`config.mk`:
```
export PLATFORM = asap7
export DESIGN_NAME = axi4_lite_regfile_slave
export DESIGN_NICKNAME = d
export VERILOG_FILES = /design/src/rtl/axi4_lite_regfile_slave.sv
export SDC_FILE = /design/constraint.sdc
export NUM_CORES = 1
export LEC_CHECK = 0
export BUFFER_PORTS_ARGS = -buffer_cell BUFx2_ASAP7_75t_R
export CORE_ASPECT_RATIO = 0.8
export CORE_MARGIN = 2
export CORE_UTILIZATION = 45
export CORNER = WC
export CTS_BUF_LIST = BUFx2_ASAP7_75t_R
export CTS_CLUSTER_SIZE = 24
export DETAILED_ROUTE_END_ITERATION = 12
export SYNTH_ARGS = -nofsm -noshare
export SYNTH_HDL_FRONTEND = slang
export SYNTH_SLANG_ARGS = --single-unit
```
`constraint.sdc`:
```
# times in ps, capacitances in fF
create_clock -name ACLK -period 745 [get_ports ACLK]
set_clock_uncertainty 20 [all_clocks]
set_input_delay 37.25 -clock ACLK [delete_from_list [all_inputs] [get_ports ACLK]]
set_output_delay 37.25 -clock ACLK [all_outputs]
set_load 2 [all_outputs]
```
`src/rtl/axi4_lite_regfile_slave.sv`:
```
// AXI4-Lite slave backed by NUM_REGS memory-mapped registers.
// Write path: W_IDLE -> W_COMMIT -> W_RESP; AW and W are captured independently in W_IDLE.
// Read path: R_IDLE -> R_RESP; read data is registered on the AR handshake.
// Optional build macro AXI4L_REGFILE_SLVERR_EN: out-of-range accesses answer SLVERR
// instead of OKAY. Out-of-range writes are always dropped and reads always return 0.
module axi4_lite_regfile_slave #(
    parameter int ADDR_WIDTH = 12,
    parameter int DATA_WIDTH = 32,
    parameter int NUM_REGS   = 16
) (
    input  logic                    ACLK,
    input  logic                    ARESETn,
    input  logic [ADDR_WIDTH-1:0]   AWADDR,
    input  logic                    AWVALID,
    output logic                    AWREADY,
    input  logic [DATA_WIDTH-1:0]   WDATA,
    input  logic [DATA_WIDTH/8-1:0] WSTRB,
    input  logic                    WVALID,
    output logic                    WREADY,
    output logic [1:0]              BRESP,
    output logic                    BVALID,
    input  logic                    BREADY,
    input  logic [ADDR_WIDTH-1:0]   ARADDR,
    input  logic                    ARVALID,
    output logic                    ARREADY,
    output logic [DATA_WIDTH-1:0]   RDATA,
    output logic [1:0]              RRESP,
    output logic                    RVALID,
    input  logic                    RREADY
);
    localparam int NBYTES   = DATA_WIDTH / 8;
    localparam int ADDR_LSB = $clog2(NBYTES);
    localparam int IDX_W    = ADDR_WIDTH - ADDR_LSB;
    localparam logic [IDX_W:0] NREGS_L = (IDX_W+1)'(NUM_REGS);
    localparam logic [1:0] RESP_OKAY = 2'b00;
`ifdef AXI4L_REGFILE_SLVERR_EN
    localparam logic [1:0] RESP_OOR = 2'b10;
`else
    localparam logic [1:0] RESP_OOR = 2'b00;
`endif

    typedef enum logic [1:0] {W_IDLE, W_COMMIT, W_RESP} wstate_t;
    typedef enum logic       {R_IDLE, R_RESP}           rstate_t;

    wstate_t wstate, w_next;
    rstate_t rstate, r_next;

    logic [NUM_REGS-1:0][DATA_WIDTH-1:0] regs;

    logic              aw_done, w_done;
    logic [IDX_W-1:0]  aw_idx_q;
    logic [DATA_WIDTH-1:0] wdata_q;
    logic [NBYTES-1:0] wstrb_q;
    logic [1:0]        bresp_q;
    logic [DATA_WIDTH-1:0] rdata_q;
    logic [1:0]        rresp_q;
    logic [DATA_WIDTH-1:0] rd_mux;

    logic aw_hs, w_hs, ar_hs, w_in_range, r_in_range;
    logic [IDX_W-1:0] ar_idx;

    // Sub-word address bits carry no meaning for whole-register access.
    logic unused_addr_bits;
    assign unused_addr_bits = ^{AWADDR[ADDR_LSB-1:0], ARADDR[ADDR_LSB-1:0]};

    assign AWREADY = (wstate == W_IDLE) && !aw_done;
    assign WREADY  = (wstate == W_IDLE) && !w_done;
    assign BVALID  = (wstate == W_RESP);
    assign BRESP   = bresp_q;
    assign ARREADY = (rstate == R_IDLE);
    assign RVALID  = (rstate == R_RESP);
    assign RDATA   = rdata_q;
    assign RRESP   = rresp_q;

    assign aw_hs      = AWVALID && AWREADY;
    assign w_hs       = WVALID && WREADY;
    assign ar_hs      = ARVALID && ARREADY;
    assign ar_idx     = ARADDR[ADDR_WIDTH-1:ADDR_LSB];
    assign w_in_range = {1'b0, aw_idx_q} < NREGS_L;
    assign r_in_range = {1'b0, ar_idx} < NREGS_L;

    // Write FSM state register.
    always_ff @(posedge ACLK or negedge ARESETn) begin
        if (!ARESETn) wstate <= W_IDLE;
        else          wstate <= w_next;
    end

    // Write FSM next state: leave idle once both AW and W are held or arriving.
    always_comb begin
        w_next = wstate;
        case (wstate)
            W_IDLE:   if ((aw_done || aw_hs) && (w_done || w_hs)) w_next = W_COMMIT;
            W_COMMIT: w_next = W_RESP;
            W_RESP:   if (BREADY) w_next = W_IDLE;
            default:  w_next = W_IDLE;
        endcase
    end

    // Capture AW and W independently; flags clear on commit so READY returns after B.
    always_ff @(posedge ACLK or negedge ARESETn) begin
        if (!ARESETn) begin
            aw_done  <= 1'b0;
            w_done   <= 1'b0;
            aw_idx_q <= '0;
            wdata_q  <= '0;
            wstrb_q  <= '0;
            bresp_q  <= RESP_OKAY;
        end else begin
            if (aw_hs) begin
                aw_done  <= 1'b1;
                aw_idx_q <= AWADDR[ADDR_WIDTH-1:ADDR_LSB];
            end
            if (w_hs) begin
                w_done  <= 1'b1;
                wdata_q <= WDATA;
                wstrb_q <= WSTRB;
            end
            if (wstate == W_COMMIT) begin
                aw_done <= 1'b0;
                w_done  <= 1'b0;
                bresp_q <= w_in_range ? RESP_OKAY : RESP_OOR;
            end
        end
    end

    // Register file: byte-strobed update during the single commit cycle.
    always_ff @(posedge ACLK or negedge ARESETn) begin
        if (!ARESETn) begin
            regs <= '0;
        end else if (wstate == W_COMMIT && w_in_range) begin
            for (int i = 0; i < NUM_REGS; i++)
                for (int b = 0; b < NBYTES; b++)
                    if (aw_idx_q == IDX_W'(i) && wstrb_q[b])
                        regs[i][b*8 +: 8] <= wdata_q[b*8 +: 8];
        end
    end

    // Read mux; indices with no register fall through to zero.
    always_comb begin
        rd_mux = '0;
        for (int i = 0; i < NUM_REGS; i++)
            if (ar_idx == IDX_W'(i)) rd_mux = regs[i];
    end

    // Read FSM state register.
    always_ff @(posedge ACLK or negedge ARESETn) begin
        if (!ARESETn) rstate <= R_IDLE;
        else          rstate <= r_next;
    end

    // Read FSM next state: one outstanding read, released by the R handshake.
    always_comb begin
        r_next = rstate;
        case (rstate)
            R_IDLE:  if (ARVALID) r_next = R_RESP;
            R_RESP:  if (RREADY) r_next = R_IDLE;
            default: r_next = R_IDLE;
        endcase
    end

    // Register read data on the AR handshake; held while RVALID is up.
    always_ff @(posedge ACLK or negedge ARESETn) begin
        if (!ARESETn) begin
            rdata_q <= '0;
            rresp_q <= RESP_OKAY;
        end else if (ar_hs) begin
            rdata_q <= rd_mux;
            rresp_q <= r_in_range ? RESP_OKAY : RESP_OOR;
        end
    end
endmodule

```
Yosys cells after proc, flatten, opt, wreduce, memory -nomap -nowiden
Index checks and enable logic that the tools add are counted.

Reduce and logical (&&, ||, !) cells: 145. Bitwise operators: 1. Equal/unequal tests: 34. Order comparisons: 1. Mux-type cells: 26.

Operators by type and width (number): 32-bit two-way mux (16); 10-bit by 4-bit == test with 1-bit output (second input constant) (16); 2-bit AND reduction (65); 10-bit by 3-bit == test with 1-bit output (second input constant) (8); 1-bit logical AND (71); 10-bit by 2-bit == test with 1-bit output (second input constant) (4); 10-bit by 1-bit == test with 1-bit output (second input constant) (2); 10-bit logical NOT (2); 10-bit by 5-bit less-than comparator with 1-bit output (second input constant) (1); 1-bit two-way mux (6); 2-bit case mux with 3 select lines (1); 2-bit two-way mux (2); 2-bit by 1-bit != test with 1-bit output (second input constant) (2); 2-bit nonzero test (2); 2-bit by 1-bit == test with 1-bit output (second input constant) (1); 2-bit == test (second input constant) (1); 1-bit logical NOT (2); 2-bit logical NOT (1); 1-bit logical OR (2); 1-bit case mux with 2 select lines (1); 1-bit inverter (1).

Word-level logic and storage cells: 279. Register bits: 595.

Logic depth before layout (Yosys ltp)
Gate-level depths: netlist of run 1.

Depth after elaboration: 17. Mapped depth: 11. Mapped depth without buffers: 7.

Least setup slack after synthesis of run 1
OpenSTA, ideal clock, no wires.

Path type: input-to-reg. From: in ARADDR[5]. To: reg rdata_q[25] (netlist: RDATA[25]). Data required time: 685.1 ps. Stages on the path: 9. Slack: 236.4 ps. Arrival time: 448.7 ps. Path through: OR5x1 > BUFx3 > OR4x1 > BUFx6f > OR2x2 > OA211x2 > OA222x2 > AO211x2 > AOI22x1.

Cells in the longest elaborated chain, start to end: 17. Elaborated cells on any way between the ends: 32.

RTL lines: start: declaration (line 23) `input logic [ADDR_WIDTH-1:0] ARADDR,`; 10-bit logical NOT (line 142) `if (ar_idx == IDX_W'(i)) rd_mux = regs[i];`; 32-bit two-way mux (15 in series) (line 142); 32-bit two-way mux (*) (line 142); end signal: assignment (line 167) `rdata_q <= rd_mux;`; end: declaration (line 55) `logic [DATA_WIDTH-1:0] rdata_q;`.

Mark *: on every way between the ends. The rest lies on a longest branch, timed or not. A chain may end at the register's enable or synchronous reset.

Worst setup path after layout of run 1
From: reg aw_idx_q[9]. To: reg regs[3] in the netlist's numbering.

Cells in the longest elaborated chain, start to end: 3. Elaborated cells on any way between the ends: 5.

RTL lines: start: declaration (line 51) `logic [IDX_W-1:0] aw_idx_q;`; start signal: assignment (line 111) `aw_idx_q <= AWADDR[ADDR_WIDTH-1:ADDR_LSB];`; 10-bit by 5-bit less-than comparator with 1-bit output / 10-bit logical NOT (equally long branches) (line 79, 133); 1-bit logical AND, on equally long branches (line 130, 133); 2-bit AND reduction (no line) (*); end signal: indexed assignment (line 134) `regs[i][b*8 +: 8] <= wdata_q[b*8 +: 8];`; end: declaration (line 48) `logic [NUM_REGS-1:0][DATA_WIDTH-1:0] regs;`.

Marks and branches as above.

==> impl_metrics.tcl, run 1 <==
set metrics [dict create \
    drt.antenna.violating_nets 0 \
    post-route-min-period_ps 652 \
    cts_setup_buffers 0 \
    post_drt_wl_per_cell_um 2.92 \
    layout-drive-gt1-share_pct 40.7 \
    nNetsFinal 4040 \
    drt_drc_violations_left 0 \
    timing.hold.worst.class "in -> reg" \
    maxSlewViolCount 0 \
    highest_achievable_clock_rate_mhz 1530 \
    row_count 103 \
    cts.htree.levels 3 \
    drt-vias-per-instance 7.90 \
    globalRouteOverflowTotal 0 \
    postCtsHoldBufs 375 \
    ys_warn_count 1 \
    cts.reportedPaths.clkPinSlew_ps 39 \
    floorplan.core_area_um2 979 \
    grt_setup_unrepaired "no" \
    setup-tns-final_ps 0 \
    synth_top_flop_cell "DFFASRHQNx1" \
    layout.cells.most_common "BUFx2" \
    m4_length_um 1670 \
    worst_r2r_startpoint "aw_idx_q[9]$_DFFE_PN0P_" \
    power.total_mw 1.46 \
    rr_worst_depth 7 \
    final_worst_setup_slack_ps 93.1 \
    outcome "completed" \
    final_util_pct 53.7 \
    worstPathMaxFanout 14 \
    grt_util_all_layers_pct 11.6 \
    worst_r2r_endpoint "regs[3]$_DFFE_PN0P_" \
    drt-pass1-iter-count 4 \
    timing.critical_path.arrival_ps 793 \
    yosysUniqueCellTypes 36 \
    pre_cts_slack_ps 69.6 \
    cts_tree "done" \
    number_of_buffers_on_the_longest_clock_path 3 \
    synth.ff_latch_count 595 \
    tightestPinTransition_ps 289 \
    cts_made_buffers 104 \
    final-hold-violation-count 0 \
    wire_length_the_detailed_router_placed_on_m2_um 4890 \
    dpl.hpwl_um 8630 \
    gpl.final_weighted_congestion 0.602 \
    most-common-layout-cells "BUFx2, DFFASRHQNx1, TIEHIx1" \
    io_pins 108 \
    worst_ir_drop_vdd_mv 1.81 \
    hold_path.startpoint "ARADDR[10]" \
    power-per-cell-area_mw_per_mm2 2780 \
    critical_path.endpoint_type "register" \
    hold_depth 7 \
    die_width_um 39.3 \
    vias 33940 \
    die_height_um 32.2 \
    async_flop_share_pct 100 \
    area_growth_syn_to_layout_pct 17.2 \
    wirelength_um 12600 \
    layout_worst_path_cycle_share_pct 87.5 \
    post_synth_instance_area_um2 448 \
    worstSkewPairLatency_ps 204 \
    grt_pass1_vias 29565 \
    leakage_nw 5590 \
    io_buffer_count 99 \
    num_antenna_cells 0 \
    cts-root-buf "BUFx2" \
    routed-wl-m3_um 5690 \
    synthesized_area_divided_by_synthesized_cell_count_um2 0.157 \
    final.hold.worst_slack_ps 28.7 \
    initial_util_pct 45.8 \
    timing.setup.critical_path_class "reg -> reg" \
    r2r_slack_ps 93 \
    whs_endpoint "RDATA[19]$_DFFE_PN0P_" \
    detailedRoute.firstIterationViolations 865 \
    die_area_mm2 0.00127 \
    grt_first_pass_wirelength_um 18400 \
    clock-sinks 595 \
    slew_headroom_pct 9.56 \
    critPathLaunchType "register" \
    final_setup_vio_count 0 \
    maximum_number_of_pins_on_one_net_before_global_route_repair 87 \
    cap_violations 0 \
    netlist_instances 2856 \
    synth_sequential_area_ratio_pct 50.3 \
    crit_required_ps 886 \
]
## flip-flops by register name, summed over array words and instances, names as in the netlist
register and cells:
RDATA 32, RVALID 1, aw_done 1, aw_idx_q 10, regs 512, w_done 1
wdata_q 32, wstate 2, wstrb_q 4
## metrics by stage
| stage | instances | cell area [µm²] |
|---|---|---|
| after detailed placement | 3708 | 483 |
| after CTS | 4254 | 522 |
| final | 4296 | 526 |
| after global placement | 3708 | 483 |
| after global routing | 4296 | 526 |
| after floorplan | 3453 | 475 |
## worst max-delay path by stage
stage	start	to	slack [ps]	cells past startpoint
after floorplan	ARADDR[5]	RDATA[25]$_DFFE_PN0P_	236	9
after global placement	ARADDR[3]	RDATA[4]$_DFFE_PN0P_	75	9
after CTS	aw_idx_q[9]$_DFFE_PN0P_	regs[3]$_DFFE_PN0P_	108	7
final	aw_idx_q[9]$_DFFE_PN0P_	regs[3]$_DFFE_PN0P_	93	7
after global routing	aw_idx_q[9]$_DFFE_PN0P_	regs[498]$_DFFE_PN0P_	86	7
after detailed placement	ARADDR[5]	RDATA[24]$_DFFE_PN0P_	70	9
## layer usage
metal	track usage (%)	up-vias	share of wire, %
M4	3.82	267	13
M1	-	11538	-
M3	21.7	2646	45
M6	0	0	0
M2	30.1	19489	39
M5	1.90	0	2.4
M7	0	-	0
## power breakdown
| part | leakage [nW] | switching, mW | internal (mW) |
|---|---|---|---|
| logic | 4320 | 0.300 | 0.162 |
| clock network | 158 | 0.269 | 0.167 |
| registers | 1110 | 0.0510 | 0.508 |
## final cells by class
cell class | count | area (µm²)
tie cells | 599 | 26.2
clock inverters | 12 | 0.700
fillers | 4962 | 454
multi-input cells | 1951 | 203
flip-flops and latches | 595 | 226
well taps | 258 | 7.52
clock buffers | 159 | 11.6
repair buffers | 627 | 46.9
inverters | 95 | 4.17
## worst max-delay path: stages, from the launching register on
cell,delay (ps)
DFFASRHQNx1,103
AND2x2,46
NAND2x1,73
OR3x1,136
BUFx2,84
NOR2x1,68
NAND2x1,36
OA21x2,38
## cells by family after synthesis
family	after synthesis	share of synthesized area [%]
other cells	2	0.0195
buf+inv	308	4.43
simple gates	949	18.8
compound gates	1002	26.5
flops	595	50.3
## synth_stat cells (6+ instances only)
cell / instances / area, µm²
AOI21x1: 486 / 56.7
OA21x2: 127 / 13.0
AO32x1: 8 / 0.933
OR4x1: 14 / 1.43
OA211x2: 58 / 6.77
OA33x2: 6 / 0.875
AO211x2: 8 / 1.87
OAI21x1: 27 / 3.15
OA222x2: 29 / 5.07
AND4x1: 27 / 2.76
DFFASRHQNx1: 595 / 226
AND2x2: 498 / 43.6
INVx1: 95 / 4.16
AND3x1: 28 / 2.45
AO21x1: 131 / 11.5
BUFx2: 207 / 15.1
AO221x1: 45 / 6.56
OR3x1: 58 / 5.07
NOR2x1: 124 / 10.8
OA22x2: 23 / 3.35
NAND2x1: 99 / 8.66
OR5x1: 12 / 1.40
AOI22x1: 17 / 2.48
AO22x1: 10 / 1.31
OR2x2: 86 / 7.52
AOI221x1: 11 / 2.25
Power figures use the tool's default switching activity.
==> run 2: changes to the inputs <==
--- a/config.mk
+++ b/config.mk
@@ -13,6 +13,8 @@
 export CTS_BUF_LIST = BUFx2_ASAP7_75t_R
 export CTS_CLUSTER_SIZE = 24
 export DETAILED_ROUTE_END_ITERATION = 12
+export PLACE_DENSITY = 0.63
+export SLEW_MARGIN = 0
 export SYNTH_ARGS = -nofsm -noshare
 export SYNTH_HDL_FRONTEND = slang
 export SYNTH_SLANG_ARGS = --single-unit
==> run 2 against run 1 <==
Wire length shrank 0.46%. Die area stayed put. Sequential cell count did not move. Via count down 0.25%. Combinational power about the same. Sequential power about the same. Setup slack improved by 2.4 ps. Global-route usage is essentially flat. Clock-buffer cell count fell by 3. Non-clock buffer count is 52 lower. Power up 0.56%.
==> impl_metrics.tcl, run 2 (synthesis gave the netlist of run 1 again) <==
set metrics [dict create \
    die_area_mm2 0.00127 \
    drt_drc_violations_left 0 \
    worst_r2r_startpoint "aw_idx_q[9]$_DFFE_PN0P_" \
    final-seq-area_um2 226 \
    cts.reportedPaths.clkPinSlew_ps 39 \
    most-common-layout-cells "BUFx2, DFFASRHQNx1, TIEHIx1" \
    globalRouteOverflowTotal 0 \
    die_height_um 32.2 \
    number_of_buffers_on_the_longest_clock_path 3 \
    worst_ir_drop_vdd_mv 1.59 \
    cap_violations 0 \
    row_count 103 \
    grt_util_all_layers_pct 11.6 \
    num_antenna_cells 0 \
    area_growth_syn_to_layout_pct 16.5 \
    worstSkewPairLatency_ps 194 \
    cp-startpoint "aw_idx_q[9]$_DFFE_PN0P_" \
    critPathLaunchType "register" \
    highest_achievable_clock_rate_mhz 1540 \
    dp.cells 3697 \
    final-hold-violation-count 0 \
    wire_length_the_detailed_router_placed_on_m2_um 4700 \
    instances_no_fill 4253 \
    final.hold.worst_slack_ps 15.9 \
    grt_pass1_vias 29857 \
    drt-vias-per-instance 7.96 \
    grt_first_pass_wirelength_um 18400 \
    rr_worst_depth 7 \
    cts_setup_buffers 0 \
    initial_util_pct 45.8 \
    vias 33856 \
    layout-drive-gt1-share_pct 40.1 \
    maximum_number_of_pins_on_one_net_before_global_route_repair 76 \
    largest_register_ff_count 512 \
    io_buffer_count 99 \
    cts_made_buffers 104 \
    layout_worst_path_cycle_share_pct 87.2 \
    layout.cells.most_common "BUFx2" \
    top_layer "M6" \
    outcome "completed" \
    floorplan.core_area_um2 979 \
    pre_cts_slack_ps 85.7 \
    dpl.hpwl_um 8620 \
    die_width_um 39.3 \
    io_pins 108 \
    drt-pass1-iter-count 4 \
    total_area_of_multi_input_combinational_cells_um2 203 \
    worst_r2r_endpoint "regs[448]$_DFFE_PN0P_" \
    critical_path.endpoint_type "register" \
    tightestPinTransition_ps 242 \
    grt_setup_unrepaired "no" \
    timing.critical_path.arrival_ps 778 \
    final_setup_vio_count 0 \
    gpl.final_weighted_congestion 0.600 \
    slew_headroom_pct 24.4 \
    maxSlewViolCount 0 \
    leakage_nw 5540 \
    r2r_slack_ps 96 \
    routed-wl-m3_um 5750 \
    drt.antenna.violating_nets 0 \
    setup-tns-final_ps 0 \
    m4_length_um 1770 \
    clock-sinks 595 \
    power-per-cell-area_mw_per_mm2 2820 \
    power.total_mw 1.47 \
    cts.htree.levels 3 \
    post-route-min-period_ps 649 \
    crit_required_ps 873 \
    wirelength_um 12500 \
    timing.hold.worst.class "in -> async" \
    cts_tree "done" \
    nNetsFinal 3988 \
    timing.setup.critical_path_class "reg -> reg" \
    post_drt_wl_per_cell_um 2.94 \
    final_worst_setup_slack_ps 95.5 \
    postCtsHoldBufs 374 \
    cts-root-buf "BUFx2" \
    fillCellCount 4834 \
    worstPathMaxFanout 25 \
    detailedRoute.firstIterationViolations 856 \
    registers.top_by_ff_count "regs" \
    setup.worst_path.end "regs[448]$_DFFE_PN0P_" \
]
-- run 2: layout make-up --
cell class,count,share of cell area (%)
sequential,595,43.2
tie,599,5.02
tap,258,1.44
inverter,95,0.799
clock inverter,24,0.271
multi-input combinational,1951,38.9
timing repair buffer,575,8.25
clock buffer,156,2.18
-- run 2: how the worst min path moves through the flow --
stage                  from               endpoint  slack [ps]  depth (start not counted)
floorplan           ARESETn   RDATA[0]$_DFFE_PN0P_         -11                          0
global placement     RREADY       RVALID$_DFF_PN0_          34                          2
detailed placement   RREADY       RVALID$_DFF_PN0_          34                          2
CTS                  RREADY       RVALID$_DFF_PN0_           2                         10
global route        ARESETn  regs[363]$_DFFE_PN0P_           1                          7
finish              ARESETn  regs[363]$_DFFE_PN0P_          16                          7
-- run 2: critical path, stage by stage, from the launching register on --
cell and delay [ps]:
DFFASRHQNx1 104, AND2x2 46, NAND2x1 73, OR3x1 93, BUFx3 89, NOR2x1 87
AND2x2 55, AOI21x1 20
-- run 2: per-layer routing --
metal  up-vias  global-route usage [%]
M2       19394                    29.6
M3        2778                    22.3
M6           0                       0
M4         239                    3.52
M1       11443                       -
M7           -                       0
M5           2                    1.87
-- run 2: power by group --
group / switching (mW) / internal (mW)
registers: 0.0521 / 0.507
clock network: 0.276 / 0.167
logic: 0.300 / 0.162
-- run 2: stage by stage --
stage | instance area (µm²) | util [%]
2_1_floorplan | 475 | -
3_3_place_gp | 482 | 49.2
3_5_place_dp | 482 | 49.2
4_1_cts | 522 | 53.3
5_1_grt | 522 | 53.3
6_report | 522 | 53.3
